File: src/rtl/alu_pipe.sv
`default_nettype none
// ============================================================================
//  Module   : alu_pipe
//  Purpose  : Two-stage pipelined integer ALU with valid/ready handshaking,
//             full-throughput backpressure and a synchronous flush.
//             Stage 1 registers the operands; stage 2 registers the result
//             and condition flags computed from the stage-1 registers.
//  Ports    : clk, rst (async, active-high), flush (sync clear)
//             in_valid/in_ready, op, rs1, rs2       - operand side
//             out_valid/out_ready, rd, flag_z/c/v/ill - result side
//  Revision : 1.0 - initial release
// ============================================================================
module alu_pipe #(
    parameter int WIDTH = 32,
    parameter int SHW   = $clog2(WIDTH)
) (
    input  logic             clk,
    input  logic             rst,
    input  logic             flush,
    input  logic             in_valid,
    output logic             in_ready,
    input  logic [3:0]       op,
    input  logic [WIDTH-1:0] rs1,
    input  logic [WIDTH-1:0] rs2,
    output logic             out_valid,
    input  logic             out_ready,
    output logic [WIDTH-1:0] rd,
    output logic             flag_z,
    output logic             flag_c,
    output logic             flag_v,
    output logic             flag_ill
);

    localparam logic [3:0] c_OP_AND  = 4'd0;
    localparam logic [3:0] c_OP_OR   = 4'd1;
    localparam logic [3:0] c_OP_XOR  = 4'd2;
    localparam logic [3:0] c_OP_ADD  = 4'd3;
    localparam logic [3:0] c_OP_SUB  = 4'd4;
    localparam logic [3:0] c_OP_SLL  = 4'd5;
    localparam logic [3:0] c_OP_SRL  = 4'd6;
    localparam logic [3:0] c_OP_SRA  = 4'd7;
    localparam logic [3:0] c_OP_SLT  = 4'd8;
    localparam logic [3:0] c_OP_SLTU = 4'd9;

    // Stage-1 (operand) registers
    logic             r_s1_valid;
    logic [3:0]       r_s1_op;
    logic [WIDTH-1:0] r_s1_rs1;
    logic [WIDTH-1:0] r_s1_rs2;

    // Stage-2 (result) registers
    logic             r_s2_valid;
    logic [WIDTH-1:0] r_s2_rd;
    logic             r_s2_z;
    logic             r_s2_c;
    logic             r_s2_v;
    logic             r_s2_ill;

    // Pipeline control: a stage may load when it is empty or its contents
    // are leaving this cycle.
    logic w_adv1;
    logic w_adv2;

    assign w_adv2   = ~r_s2_valid | out_ready;
    assign w_adv1   = ~r_s1_valid | w_adv2;
    assign in_ready = w_adv1;

    // Datapath
    logic [WIDTH:0]   w_sum;
    logic [WIDTH:0]   w_diff;
    logic [SHW-1:0]   w_shamt;
    logic             w_lt_s;
    logic             w_lt_u;
    logic [WIDTH-1:0] w_rd;
    logic             w_c;
    logic             w_v;
    logic             w_ill;
    logic             w_z;

    // One extra bit on each side exposes carry-out / borrow directly.
    assign w_sum   = {1'b0, r_s1_rs1} + {1'b0, r_s1_rs2};
    assign w_diff  = {1'b0, r_s1_rs1} - {1'b0, r_s1_rs2};
    assign w_shamt = r_s1_rs2[SHW-1:0];
    assign w_lt_s  = $signed(r_s1_rs1) < $signed(r_s1_rs2);
    assign w_lt_u  = r_s1_rs1 < r_s1_rs2;

    always_comb begin
        w_rd  = '0;
        w_c   = 1'b0;
        w_v   = 1'b0;
        w_ill = 1'b0;
        case (r_s1_op)
            c_OP_AND:  w_rd = r_s1_rs1 & r_s1_rs2;
            c_OP_OR:   w_rd = r_s1_rs1 | r_s1_rs2;
            c_OP_XOR:  w_rd = r_s1_rs1 ^ r_s1_rs2;
            c_OP_ADD: begin
                w_rd = w_sum[WIDTH-1:0];
                w_c  = w_sum[WIDTH];
                w_v  = (r_s1_rs1[WIDTH-1] == r_s1_rs2[WIDTH-1]) &&
                       (w_sum[WIDTH-1] != r_s1_rs1[WIDTH-1]);
            end
            c_OP_SUB: begin
                w_rd = w_diff[WIDTH-1:0];
                w_c  = w_diff[WIDTH];   // borrow, i.e. rs1 < rs2 unsigned
                w_v  = (r_s1_rs1[WIDTH-1] != r_s1_rs2[WIDTH-1]) &&
                       (w_diff[WIDTH-1] != r_s1_rs1[WIDTH-1]);
            end
            c_OP_SLL:  w_rd = r_s1_rs1 << w_shamt;
            c_OP_SRL:  w_rd = r_s1_rs1 >> w_shamt;
            c_OP_SRA:  w_rd = $signed(r_s1_rs1) >>> w_shamt;
            c_OP_SLT:  w_rd = {{(WIDTH-1){1'b0}}, w_lt_s};
            c_OP_SLTU: w_rd = {{(WIDTH-1){1'b0}}, w_lt_u};
            default:   w_ill = 1'b1;  // result stays zero
        endcase
    end

    assign w_z = (w_rd == '0);

    // Stage 1
    always_ff @(posedge clk or posedge rst) begin
        if (rst) begin
            r_s1_valid <= 1'b0;
            r_s1_op    <= '0;
            r_s1_rs1   <= '0;
            r_s1_rs2   <= '0;
        end else begin
            if (flush) begin
                r_s1_valid <= 1'b0;
            end else if (w_adv1) begin
                r_s1_valid <= in_valid;
            end
            // Data registers are don't-care while invalid, so they load on
            // every advance regardless of flush.
            if (w_adv1) begin
                r_s1_op  <= op;
                r_s1_rs1 <= rs1;
                r_s1_rs2 <= rs2;
            end
        end
    end

    // Stage 2
    always_ff @(posedge clk or posedge rst) begin
        if (rst) begin
            r_s2_valid <= 1'b0;
            r_s2_rd    <= '0;
            r_s2_z     <= 1'b0;
            r_s2_c     <= 1'b0;
            r_s2_v     <= 1'b0;
            r_s2_ill   <= 1'b0;
        end else begin
            if (flush) begin
                r_s2_valid <= 1'b0;
            end else if (w_adv2) begin
                r_s2_valid <= r_s1_valid;
            end
            if (w_adv2) begin
                r_s2_rd  <= w_rd;
                r_s2_z   <= w_z;
                r_s2_c   <= w_c;
                r_s2_v   <= w_v;
                r_s2_ill <= w_ill;
            end
        end
    end

    assign out_valid = r_s2_valid;
    assign rd        = r_s2_rd;
    assign flag_z    = r_s2_z;
    assign flag_c    = r_s2_c;
    assign flag_v    = r_s2_v;
    assign flag_ill  = r_s2_ill;

endmodule
`default_nettype wire

File: config.mk
export PLATFORM = asap7
export DESIGN_NAME = alu_pipe
export DESIGN_NICKNAME = d
export VERILOG_FILES = /design/src/rtl/alu_pipe.sv
export SDC_FILE = /design/constraint.sdc
export NUM_CORES = 1
export LEC_CHECK = 0
export BUFFER_PORTS_ARGS = -buffer_cell BUFx2_ASAP7_75t_R
export CORE_ASPECT_RATIO = 0.9
export CORE_UTILIZATION = 60
export CORNER = BC
export CTS_CLUSTER_SIZE = 14
export DETAILED_ROUTE_END_ITERATION = 6
export GPL_TIMING_DRIVEN = 1
export PLACE_DENSITY = 0.83
export SYNTH_ARGS = -nofsm -noshare
export SYNTH_HDL_FRONTEND = slang
export SYNTH_SLANG_ARGS = --single-unit
File: constraint.sdc
# times in ps, capacitances in fF
create_clock -name clk -period 670 [get_ports clk]
set_clock_uncertainty 5 [all_clocks]
set_input_delay 67 -clock clk [delete_from_list [all_inputs] [get_ports clk]]
set_output_delay 67 -clock clk [all_outputs]
set_load 3 [all_outputs]
File: asap7_excerpts/config.mk
# Some lines of asap7/config.mk
# The design's config.mk overrides what is set with ?=.
export DONT_USE_CELLS          = *x1p*_ASAP7* *xp*_ASAP7*
export DONT_USE_CELLS          += SDF* ICG*
export IO_PLACER_H             ?= M4
export IO_PLACER_V             ?= M5
export PLACE_DENSITY ?= 0.60
export MIN_ROUTING_LAYER       ?= M2
export MIN_CLK_ROUTING_LAYER   ?= M4
export MAX_ROUTING_LAYER       ?= M7
File: asap7_excerpts/tech.lef
# Some lines of asap7/lef/asap7_tech_1x_201209.lef
LAYER M2
  TYPE ROUTING ;
  DIRECTION HORIZONTAL ;
  WIDTH 0.018 ;
  PITCH 0.045 0.036 ;
END M2
LAYER M3
  TYPE ROUTING ;
  DIRECTION VERTICAL ;
  PITCH 0.036 ;
  WIDTH 0.018 ;
END M3
LAYER M4
  TYPE ROUTING ;
  DIRECTION HORIZONTAL ;
  PITCH 0.048 ;
  WIDTH 0.024 ;
END M4
LAYER M5
  TYPE ROUTING ;
  DIRECTION VERTICAL ;
  PITCH 0.048 ;
  WIDTH 0.024 ;
END M5
LAYER M6
  TYPE ROUTING ;
  DIRECTION HORIZONTAL ;
  PITCH 0.064 ;
  WIDTH 0.032 ;
END M6
LAYER M7
  TYPE ROUTING ;
  DIRECTION VERTICAL ;
  PITCH 0.064 ;
  WIDTH 0.032 ;
  TYPE ROUTING ;
  DIRECTION VERTICAL ;
END M7
# Some lines of asap7/lef/asap7sc7p5t_28_R_1x_220121a.lef
SITE asap7sc7p5t
  CLASS CORE ;
  SIZE 0.054 BY 0.270 ;
END asap7sc7p5t
File: asap7_excerpts/setRC.tcl
# Some lines of asap7/setRC.tcl
# Resistance in kohm and capacitance in fF, per um of wire. Final timing uses extracted values instead.
set_layer_rc -layer M2 -resistance 4.62311E-02 -capacitance 1.84542E-01
set_layer_rc -layer M3 -resistance 3.63251E-02 -capacitance 1.53955E-01
set_layer_rc -layer M4 -resistance 2.03083E-02 -capacitance 1.89434E-01
set_layer_rc -layer M5 -resistance 1.93005E-02 -capacitance 1.71593E-01
set_layer_rc -layer M6 -resistance 1.18619E-02 -capacitance 1.76146E-01
set_layer_rc -layer M7 -resistance 1.25311E-02 -capacitance 1.47030E-01
set_wire_rc -signal -resistance 3.23151E-02 -capacitance 1.73323E-01
set_wire_rc -clock -resistance 5.13971E-02 -capacitance 1.44549E-01
File: asap7_excerpts/cells.lib
/* Excerpt of the cell library that the flow read, with its values unchanged. It holds, for a
   selection of cell families, the type with the most instances after synthesis. It also covers part
   of the worst setup path after layout. Delay tables are given for some arcs of that path, cut to
   the rows and columns near its slews and loads. Where several tables fit an arc's edges, the
   slowest sets its delay; tables that set no delay on this path are left out. Further tables are
   examples, with their first few index points only. All files have the units and conditions of the
   first. Other cells, attributes and tables are omitted. */
/* asap7/lib/NLDM/asap7sc7p5t_AO_RVT_FF_nldm_211120.lib.gz */
library (asap7sc7p5t_AO_RVT_FF_nldm_211120) {
  delay_model : table_lookup;
  capacitive_load_unit (1,ff);
  leakage_power_unit : "1pW";
  time_unit : "1ps";
  voltage_unit : "1V";
  nom_temperature : 0;
  nom_voltage : 0.77;
  operating_conditions (PVT_0P77V_0C) {
    process : 1;
    temperature : 0;
    voltage : 0.77;
  }
  lu_table_template (delay_template_7x7_x1) {
    variable_1 : input_net_transition;
    variable_2 : total_output_net_capacitance;
  }
  power_lut_template (power_template_7x7_x1) {
    variable_1 : input_transition_time;
    variable_2 : total_output_net_capacitance;
  }
  cell (AO21x1_ASAP7_75t_R) {
    area : 0.08748;
    leakage_power () {
      value : 82.0151;
    }
    pin (Y) {
      direction : output;
      function : "(A1 * A2) + (B)";
      max_capacitance : 46.08;
      timing () {
        related_pin : "A1";
        timing_sense : positive_unate;
        timing_type : combinational;
        cell_rise (delay_template_7x7_x1) {
          index_1 ("20, 40");
          index_2 ("2.88, 5.76, 11.52");
          values ( \
            "21.0517, 28.7675, 43.9163", \
            "23.1403, 30.9362, 46.1613" \
          );
        }
      }
      internal_power () {
        related_pin : "B";
        when : "(!A1 * !A2)";
        rise_power (power_template_7x7_x1) {
          index_1 ("5, 10, 20");
          index_2 ("0.72, 1.44, 2.88");
          values ( \
            "0.124563, 0.130423, 0.135505", \
            "0.118582, 0.123404, 0.128664", \
            "0.11508, 0.119451, 0.125006" \
          );
        }
      }
    }
    pin (A1) {
      direction : input;
      capacitance : 0.620008;
    }
    pin (A2) {
      direction : input;
      capacitance : 0.634173;
    }
    pin (B) {
      direction : input;
      capacitance : 0.634463;
    }
  }
}
/* asap7/lib/NLDM/asap7sc7p5t_INVBUF_RVT_FF_nldm_220122.lib.gz */
library (asap7sc7p5t_INVBUF_RVT_FF_nldm_211120) {
  lu_table_template (delay_template_7x7_x1) {
    variable_1 : input_net_transition;
    variable_2 : total_output_net_capacitance;
  }
  cell (BUFx2_ASAP7_75t_R) {
    area : 0.0729;
    leakage_power () {
      value : 86.9786;
    }
    pin (Y) {
      direction : output;
      function : "A";
      max_capacitance : 92.16;
    }
    pin (A) {
      direction : input;
      capacitance : 0.577042;
    }
  }
  cell (BUFx3_ASAP7_75t_R) {
    area : 0.08748;
    pin (Y) {
      direction : output;
      function : "A";
      max_capacitance : 92.16;
      timing () {
        related_pin : "A";
        timing_sense : positive_unate;
        timing_type : combinational;
        cell_rise (delay_template_7x7_x1) {
          index_1 ("10, 20, 40");
          index_2 ("23.04, 46.08");
          values ( \
            "33.2555, 53.6453", \
            "35.9459, 56.3511", \
            "39.6587, 60.0748" \
          );
        }
      }
    }
    pin (A) {
      direction : input;
      capacitance : 0.693513;
    }
  }
}
/* asap7/lib/NLDM/asap7sc7p5t_OA_RVT_FF_nldm_211120.lib.gz */
library (asap7sc7p5t_OA_RVT_FF_nldm_211120) {
  lu_table_template (delay_template_7x7_x1) {
    variable_1 : input_net_transition;
    variable_2 : total_output_net_capacitance;
  }
  power_lut_template (power_template_7x7_x1) {
    variable_1 : input_transition_time;
    variable_2 : total_output_net_capacitance;
  }
  cell (OA211x2_ASAP7_75t_R) {
    area : 0.11664;
    pin (Y) {
      direction : output;
      function : "(A1 * B * C) + (A2 * B * C)";
      max_capacitance : 92.16;
      timing () {
        related_pin : "B";
        timing_sense : positive_unate;
        timing_type : combinational;
        when : "(A1 * !A2 * C)";
        cell_rise (delay_template_7x7_x1) {
          index_1 ("5, 10");
          index_2 ("1.44, 2.88, 5.76, 11.52");
          values ( \
            "19.9853, 22.859, 27.6357, 35.9594", \
            "21.0047, 23.8775, 28.6563, 36.9866" \
          );
        }
      }
    }
    pin (A1) {
      direction : input;
      capacitance : 0.541166;
    }
    pin (A2) {
      direction : input;
      capacitance : 0.570419;
    }
    pin (B) {
      direction : input;
      capacitance : 0.437017;
    }
    pin (C) {
      direction : input;
      capacitance : 0.447261;
    }
  }
  cell (OA21x2_ASAP7_75t_R) {
    area : 0.10206;
    leakage_power () {
      value : 118.393;
    }
    pin (Y) {
      direction : output;
      function : "(A1 * B) + (A2 * B)";
      max_capacitance : 92.16;
      internal_power () {
        related_pin : "B";
        when : "(!A1 * A2)";
        rise_power (power_template_7x7_x1) {
          index_1 ("5, 10, 20");
          index_2 ("1.44, 2.88");
          values ( \
            "0.2211, 0.231332", \
            "0.215092, 0.224645", \
            "0.210249, 0.217085" \
          );
        }
      }
    }
    pin (A1) {
      direction : input;
      capacitance : 0.618357;
    }
    pin (A2) {
      direction : input;
      capacitance : 0.64849;
    }
    pin (B) {
      direction : input;
      capacitance : 0.636321;
    }
  }
}
/* asap7/lib/NLDM/asap7sc7p5t_SIMPLE_RVT_FF_nldm_211120.lib.gz */
library (asap7sc7p5t_SIMPLE_RVT_FF_nldm_250407) {
  lu_table_template (delay_template_7x7) {
    variable_1 : input_net_transition;
    variable_2 : total_output_net_capacitance;
  }
  cell (AND5x1_ASAP7_75t_R) {
    area : 0.11664;
    pin (Y) {
      direction : output;
      function : "(A * B * C * D * E)";
      max_capacitance : 368.64;
      timing () {
        related_pin : "D";
        timing_sense : positive_unate;
        timing_type : combinational;
        cell_rise (delay_template_7x7) {
          index_1 ("10, 20");
          index_2 ("5.76, 11.52");
          values ( \
            "43.6827, 59.6158", \
            "45.0067, 60.9195" \
          );
        }
      }
    }
    pin (A) {
      direction : input;
      capacitance : 0.565781;
    }
    pin (B) {
      direction : input;
      capacitance : 0.521039;
    }
    pin (C) {
      direction : input;
      capacitance : 0.519626;
    }
    pin (D) {
      direction : input;
      capacitance : 0.519304;
    }
    pin (E) {
      direction : input;
      capacitance : 0.560405;
    }
  }
  cell (FAx1_ASAP7_75t_R) {
    area : 0.20412;
    pin (CON) {
      direction : output;
      function : "(!A * !B) + (!A * !CI) + (!B * !CI)";
      max_capacitance : 46.08;
      timing () {
        related_pin : "CI";
        timing_sense : negative_unate;
        timing_type : combinational;
        when : "(!A * B)";
        cell_rise (delay_template_7x7) {
          index_1 ("10, 20, 40");
          index_2 ("0.72, 1.44");
          values ( \
            "14.9002, 18.8075", \
            "17.9819, 21.8717", \
            "23.0376, 27.7676" \
          );
        }
      }
    }
    pin (SN) {
      direction : output;
      function : "(A * B * !CI) + (A * !B * CI) + (!A * B * CI) + (!A * !B * !CI)";
      max_capacitance : 46.08;
    }
    pin (A) {
      direction : input;
      capacitance : 2.04328;
    }
    pin (B) {
      direction : input;
      capacitance : 2.24198;
    }
    pin (CI) {
      direction : input;
      capacitance : 1.65129;
    }
  }
  cell (NAND2x1_ASAP7_75t_R) {
    area : 0.08748;
    cell_leakage_power : 73.0228;
    leakage_power () {
      value : 73.0228;
    }
    pin (Y) {
      direction : output;
      function : "(!A) + (!B)";
      max_capacitance : 46.08;
    }
    pin (A) {
      direction : input;
      capacitance : 1.07898;
    }
    pin (B) {
      direction : input;
      capacitance : 1.08055;
    }
  }
  cell (NOR2x1_ASAP7_75t_R) {
    area : 0.08748;
    cell_leakage_power : 45.8729;
    leakage_power () {
      value : 45.8729;
    }
    pin (Y) {
      direction : output;
      function : "(!A * !B)";
      max_capacitance : 46.08;
    }
    pin (A) {
      direction : input;
      capacitance : 1.08944;
    }
    pin (B) {
      direction : input;
      capacitance : 1.10419;
    }
  }
}
=== After elaboration in Yosys (flattened, before gate mapping) ===
Cells that the tools add are included.

* Mux-type cells: 8
* Equal/unequal tests: 13
* Add/subtract/negate cells: 2
* Shift operators: 3
* Reductions and logical operators: 7
* Bitwise gates (word level): 7
* $lt $le $gt $ge: 2

{| class="wikitable"
|+ Operator list
! cell !! count
|-
| one-hot mux 32 bit (10 select lines) || 1
|-
| < comparator 32 bit || 2
|-
| adder 32 x 32 -> 33 bit || 1
|-
| subtractor 32 x 32 -> 33 bit || 1
|-
| bitwise AND 32 bit || 1
|-
| zero test 32 bit || 1
|-
| OR 32 bit || 1
|-
| left shift 32 x 5 -> 32 bit || 1
|-
| >> shifter 32 x 5 -> 32 bit || 1
|-
| >>> shifter 32 x 5 -> 32 bit || 1
|-
| XOR 32 bit || 1
|-
| equality test 4 x 3 -> 1 bit, second input constant || 4
|-
| OR reduction 10 bit || 1
|-
| equality test 4 x 2 -> 1 bit, second input constant || 2
|-
| equality test 4 bit, second input constant || 2
|-
| two-way mux 1 bit || 5
|-
| equality test 4 x 1 -> 1 bit, second input constant || 1
|-
| zero test 4 bit || 1
|-
| one-hot mux 1 bit (2 select lines) || 2
|-
| nonzero test 2 bit || 2
|-
| inequality test 1 bit || 3
|-
| logical AND 1 bit || 2
|-
| inverter 1 bit || 2
|-
| OR 1 bit || 2
|-
| equality test 1 bit || 1
|}

* Word-level logic and storage cells: 52
* Output and inout port bits: 38
* Register bits after elaboration: 106
* Input port bits: 73

=== Depth between registers and ports, before layout ===
* Depth in word-level cells: 5
* Gate-level depth with buffers: 22
* Mapped depth without buffers: 19

=== Least setup slack after synthesis ===
Ideal clock, no wire load.

* Path type: flip-flop to flip-flop
* From: register r_s1_rs2[1]
* To: register r_s2_z (netlist: flag_z)
* Path slack: 175.2 ps
* Buffers on the path: 3
* Data required time: 650.1 ps
* Data arrival time: 474.9 ps
* Cell stages (with the launch flop): 22
* Setup time: 14.9 ps
* Clock period less this slack: 494.8 ps
* Path through: DFFASRHQNx1 -> BUFx6f -> INVx2 -> BUFx3 -> BUFx2 -> OA211x2 -> AOI221x1 -> AO21x1 -> AO21x1 -> NAND2x1 -> AO221x1 -> OA211x2 -> MAJx2 -> MAJx2 -> FAx1 -> AO21x1 -> AOI211x1 -> AND4x1 -> OA211x2 -> AND5x1 -> AND5x1 -> AO32x2

* Word-level cells in the longest chain between the ends: 3
* Elaborated cells on any way between the ends: 12
* Those cells by class: 2 x add/sub; 2 x order compare; 3 x shift; 1 x mux; 3 x bitwise; 1 x reduce/logical

{| class="wikitable"
|+ Ends and longest elaborated chain
! item !! line !! text
|-
| from (decl) || 49 || <nowiki>logic [WIDTH-1:0] r_s1_rs2;</nowiki>
|-
| from (signal assigned) || 137 || <nowiki>r_s1_rs2 <= rs2;</nowiki>
|-
| subtractor 32 x 32 -> 33 bit, or another cell as far along || 82 || <nowiki>assign w_diff = {1'b0, r_s1_rs1} - {1'b0, r_s1_rs2};</nowiki>
|-
| one-hot mux 32 bit (10 select lines) (*) || 92 || <nowiki>case (r_s1_op)</nowiki>
|-
| zero test 32 bit (*) || 117 || <nowiki>assign w_z = (w_rd == '0);</nowiki>
|-
| to (signal assigned) || 159 || <nowiki>r_s2_z <= w_z;</nowiki>
|-
| to (decl) || 54 || <nowiki>logic r_s2_z;</nowiki>
|}

Every way passes the cells marked *; elsewhere a longest branch is shown, timed or not.
A chain may end at the register's enable or synchronous reset.

=== Worst setup path after layout ===
* From: register r_s1_rs2[4]
* To: register r_s2_z (netlist: flag_z)

The elaborated chain is that of the path after synthesis.

=== Use of the excerpt's cells after synthesis ===
{| class="wikitable"
|+ Cells by type
! cell !! count !! area of all instances (sq um)
|-
| AO21x1 || 196 || 17.146
|-
| BUFx2 || 174 || 12.685
|-
| OA21x2 || 168 || 17.146
|-
| OA211x2 || 138 || 16.096
|-
| NOR2x1 || 113 || 9.885
|-
| NAND2x1 || 112 || 9.798
|-
| AND5x1 || 11 || 1.283
|-
| BUFx3 || 4 || 0.350
|-
| FAx1 || 3 || 0.612
|-
| types not in the excerpt (37) || 967 || 133.115
|-
| total || 1886 || 218.117
|}

=== Cell delays on the worst setup path of the routed design ===
With extracted wires. A load is pins plus wire; the timer also models wire resistance, so a delay can differ from the table's value at that load.

* Path type: flip-flop to flip-flop
* Launch clock arrival: 57.1 ps

{| class="wikitable"
|+ Arcs
! cell !! pins !! edges !! wire delay to the input (ps) !! input slew (ps) !! fanout !! load capacitance (fF) !! arc delay (ps)
|-
| DFFASRHQNx1 || CLK -> QN || rise -> rise || 0.0 || 26.3 || 1 || 0.86 || 43.1
|-
| BUFx3 || A -> Y || rise -> rise || 0.1 || 14.1 || 29 || 27.24 || 31.5
|-
| INVx1 || A -> Y || rise -> fall || 12.0 || 72.7 || 20 || 17.15 || 63.1
|-
| NAND2x1 || B -> Y || fall -> rise || 1.8 || 98.9 || 3 || 1.93 || 27.9
|-
| AO32x1 || A1 -> Y || rise -> rise || 0.2 || 32.9 || 2 || 1.86 || 26.7
|-
| AO21x1 || B -> Y || rise -> rise || 0.2 || 16.7 || 3 || 2.94 || 19.4
|-
| AO21x1 || A1 -> Y || rise -> rise || 0.3 || 21.4 || 5 || 6.85 || 30.9
|-
| NAND2x1 || A -> Y || rise -> fall || 2.0 || 46.0 || 2 || 2.01 || 13.3
|-
| AO221x1 || B1 -> Y || fall -> fall || 0.3 || 17.1 || 1 || 0.81 || 22.4
|-
| OA211x2 || B -> Y || fall -> fall || 0.1 || 10.3 || 2 || 2.41 || 29.1
|-
| MAJx2 || C -> Y || fall -> fall || 0.3 || 14.5 || 1 || 1.19 || 21.5
|-
| MAJx2 || C -> Y || fall -> fall || 0.1 || 9.8 || 2 || 3.31 || 23.8
|-
| FAx1 || CI -> CON || fall -> rise || 0.3 || 15.4 || 1 || 1.21 || 19.2
|-
| FAx1 || CON -> SN || rise -> fall || 0.0 || 41.0 || 1 || 0.67 || 13.6
|-
| AO21x1 || A1 -> Y || fall -> fall || 0.0 || 30.3 || 1 || 1.16 || 22.1
|-
| AOI211x1 || B -> Y || fall -> rise || 0.1 || 12.1 || 1 || 0.91 || 11.6
|-
| AND4x1 || C -> Y || rise -> rise || 0.1 || 20.5 || 1 || 0.53 || 22.7
|-
| OA211x2 || B -> Y || rise -> rise || 0.0 || 9.1 || 2 || 3.07 || 23.8
|-
| AND5x1 || D -> Y || rise -> rise || 0.6 || 17.3 || 1 || 0.79 || 30.9
|-
| AND5x1 || A -> Y || rise -> rise || 0.1 || 12.5 || 1 || 0.61 || 26.2
|-
| AO32x2 || A1 -> Y || rise -> rise || 0.0 || 12.3 || 1 || 0.82 || 21.2
|}

* Data arrival time: 619.9 ps
* Data required time: 706.8 ps
* Path slack: 86.9 ps

==> impl_metrics.toml <==
[timing]
worst_pin_slew_ps = 253.1
slew_headroom_pct = 20.89
final.setup.tns_ps = 0
rsz0062_at_grt = "false"
hold_viol_final = 0
fin_crit_ps = 583.1
max_freq_mhz = 1715
setup-violations-final = 0
post-route-period-util_pct = 87.02
maxSlewViolCount = 0

[detailed_routing]
dr_wl_m3_mm = 2.947
ant_nets = 0
initialDrtViolationCount = 724
top_layer_used = "M6"
firstDrtPassIters = 4
drc = 0
wl_m4_mm = 1.275
viasPerCell = 9.387
wl_m2_mm = 1.838
wl_mm = 6.332
vias = 19619
drt-wirelength-per-cell_microns = 3.030

[floorplan]
num_rows = 66
dieHeight_microns = 20.09
initial_utilization_pct = 61.10
die_x_microns = 22.10
io_pins = 111
core_area_sq_um = 357.0
die_area_sq_um = 443.9

[global_routing]
grt_pass1_vias = 16708
grt_start_max_net_pins = 107
grt-ovfl-total = 0
grtUsageTotal_pct = 16.73
grt_pass1_wl_mm = 9.300

[run]
cap_viol_max_count = 0

[final_layout]
nNetsFinal = 2029
fin_util_pct = 63.21
drive_gt1_share_pct = 41.52
fin_area_sq_um = 225.7
final_cells = 2090
syn2layout_area_growth_pct = 3.462
antenna_cells = 0

[pwr]
p_leak_nw = 131.6
p_sw_share_pct = 44.10
internal-power_w = 0.0005357
power_switching_w = 0.0004228
pwr-share-seq_pct = 26.8
power_density_mw_per_mm2 = 4248
p_total_w = 0.0009586
ir_drop_uv = 1763
p_comb_share_pct = 58.6
clockPowerShare_pct = 14.7

[setup_path]
crit_chain = "BUFx3 -> INVx1 -> NAND2x1 -> AO32x1 -> AO21x1 -> AO21x1 -> NAND2x1 -> AO221x1 -> OA211x2 -> MAJx2 -> MAJx2 -> FAx1 -> AO21x1 -> AOI211x1 -> AND4x1 -> OA211x2 -> AND5x1 -> AND5x1 -> AO32x2"
crit_fanout = 29
worst-setup-path-type = "flop to flop"
worstPathRequired_ps = 707
r2r_start = "r_s1_rs2[4]"
cp-end-kind = "flop"
max_stage_delay_ps = 63
cp_slowest_cell = "INVx1"
timing.critical_path.mode_cell = "AO21x1"
crit_path_start_kind = "flop"
rr_endpoint = "flag_z"
reg2reg_depth = 19
worstPathArrival_ps = 620
reg2reg_slack_ps = 87

[placed_design]
port_buffers = 110
gp_congestion = 0.7145
dp.cells = 2074
placed_area_sq_um = 223.3
dp_hpwl_mm = 4.854

[cts]
cts_resized = 0
cts_max_level = 3
ctsHoldBuffers = 0
cts.clk_slew.worst_paths_ps = 26
clockBufferDepth = 2
clk_latency_ps = 59
cts_tree = "done"
cts_post_setup_buffers_inserted = 0
clockRootBuffer = "BUFx4"
cts_buffers = 9
numClockSinks = 106

[synth]
postSynthCellCount = 1886
yosysSeqAreaShare_pct = 18.42
ys_seq_elements = 106
synth_flop_cell = "DFFASRHQNx1"
synthesis.area_sq_um = 218.1
ys_types = 46
synthArstFlopShare_pct = 100.0
ys_warn_count = 1
syn_avg_cell_area_sq_um = 0.1157

[outcome]
status = "finished clean"

[worst_hold_path]
hold_class = "input port to flop"
min_from = "flush"
min_to = "out_valid"
whs_path_depth = 2
worst max-delay path: cells and delay by family, from the launching register on:
| family | cells | cell delay [ps] |
|---|---|---|
| compound gates | 9 | 207 |
| fa+ha+maj | 3 | 78 |
| buf+inv | 2 | 95 |
| flops | 1 | 43 |
| simple gates | 5 | 121 |
metal layers:
layer  vias up  GRT usage (%)
M5          20          4.270
M7           -              0
M6           0        0.09994
M3        2266          32.48
M4         306          8.013
M1        6833              -
M2       10194          37.20
registers in the layout, summed over array words and instances, names as in the netlist:
signal,cells
flag_v,1
flag_z,1
r_s1_rs1,32
flag_c,1
rd,32
flag_ill,1
r_s1_valid,1
out_valid,1
r_s1_rs2,32
r_s1_op,4
stage by stage:
step | setup slack (ps) | hold WS (ps)
final | 86.94 | 8.302
after global routing | 84.09 | 6.183
after CTS | 106.1 | 7.530
after detailed placement | 112.1 | 34.81
after global placement | 118.1 | 33.30
after floorplan | 175.2 | 32.52
cell type report:
cell class	instances	area (sq um)
Tap cell	132	3.849
Fill cell	1933	131.3
Sequential cell	106	40.18
Clock inverter	6	1.356
Multi-Input combinational cell	1491	159.9
Tie cell	106	4.636
Clock buffer	10	0.9914
Timing Repair Buffer	131	10.03
Inverter	108	4.753
logic make-up (layout without fill, tap and decap cells):
logic type	Yosys count	count (layout)	synth area share, %
buffers and inverters	288	255	8.282
DFF	106	106	18.42
and+or+nand+nor	607	607	25.04
other	1	106	0.02005
AOI/OAI and AO/OA	761	761	39.63
xor gates and xnor gates	82	82	6.036
adders and majority gates	41	41	2.567
layout by cell type (no fill, tap or decap), drive strengths merged, types with 17 or more instances in the layout:
master	netlist	layout
AND2	95	95
AND3	46	46
AND4	18	18
AO21	198	198
AO22	43	43
AO221	23	23
AO32	17	17
AOI21	49	49
BUF	180	141
DFFASRHQN	106	106
INV	108	111
MAJ	38	38
NAND2	112	112
NOR2	113	113
OA21	168	168
OA211	138	138
OAI21	41	41
OR2	99	99
OR3	86	86
OR4	17	17
TIEHI	1	106
XNOR2	58	58
XOR2	24	24
synthesized netlist by cell type (5+ instances only):
master       instances  share of area [%]
AO22x1              43                2.6
AND4x1              18               0.84
OAI21x1             41                2.2
NAND3x1              5               0.37
AOI21x1             49                2.6
XNOR2x2             57                4.2
NOR2x1             113                4.5
OR3x1               86                3.4
AOI22x1             12               0.80
OA21x2             168                7.9
BUFx2              174                5.8
INVx1              107                2.1
AND2x2              95                3.8
AO32x1              16               0.86
MAJx2               38                2.3
OA33x2               8               0.53
AND5x1              11               0.59
OR2x2               99                4.0
XOR2x2              24                1.8
DFFASRHQNx1        106                 18
OR4x1               17               0.80
OA22x2              15                1.0
AO221x1             23                1.5
AOI211x1            16                1.3
OA222x2              9               0.72
AOI221x1            12                1.1
OA211x2            138                7.4
AO21x1             196                7.9
AND3x1              46                1.8
NAND2x1            112                4.5
how the worst max path moves through the flow:
stage | start | endpoint | slack [ps]
CTS | r_s1_rs2[4] | flag_z | 106
global route | r_s1_rs2[4] | flag_z | 84
detailed placement | r_s1_rs2[4] | flag_z | 112
global placement | r_s1_rs2[4] | flag_z | 118
floorplan | r_s1_rs2[1] | flag_z | 175
finish | r_s1_rs2[4] | flag_z | 87
power by group through the flow:
stage               sequential [W]  combinational [W]  clock, W
floorplan                 0.000233           0.000503         0
global placement          0.000260           0.000544         0
detailed placement        0.000261           0.000549         0
CTS                       0.000255           0.000550  0.000141
global route              0.000258           0.000573  0.000148
finish                    0.000257           0.000561  0.000141
No activity file was read; power rests on OpenSTA's default activity.
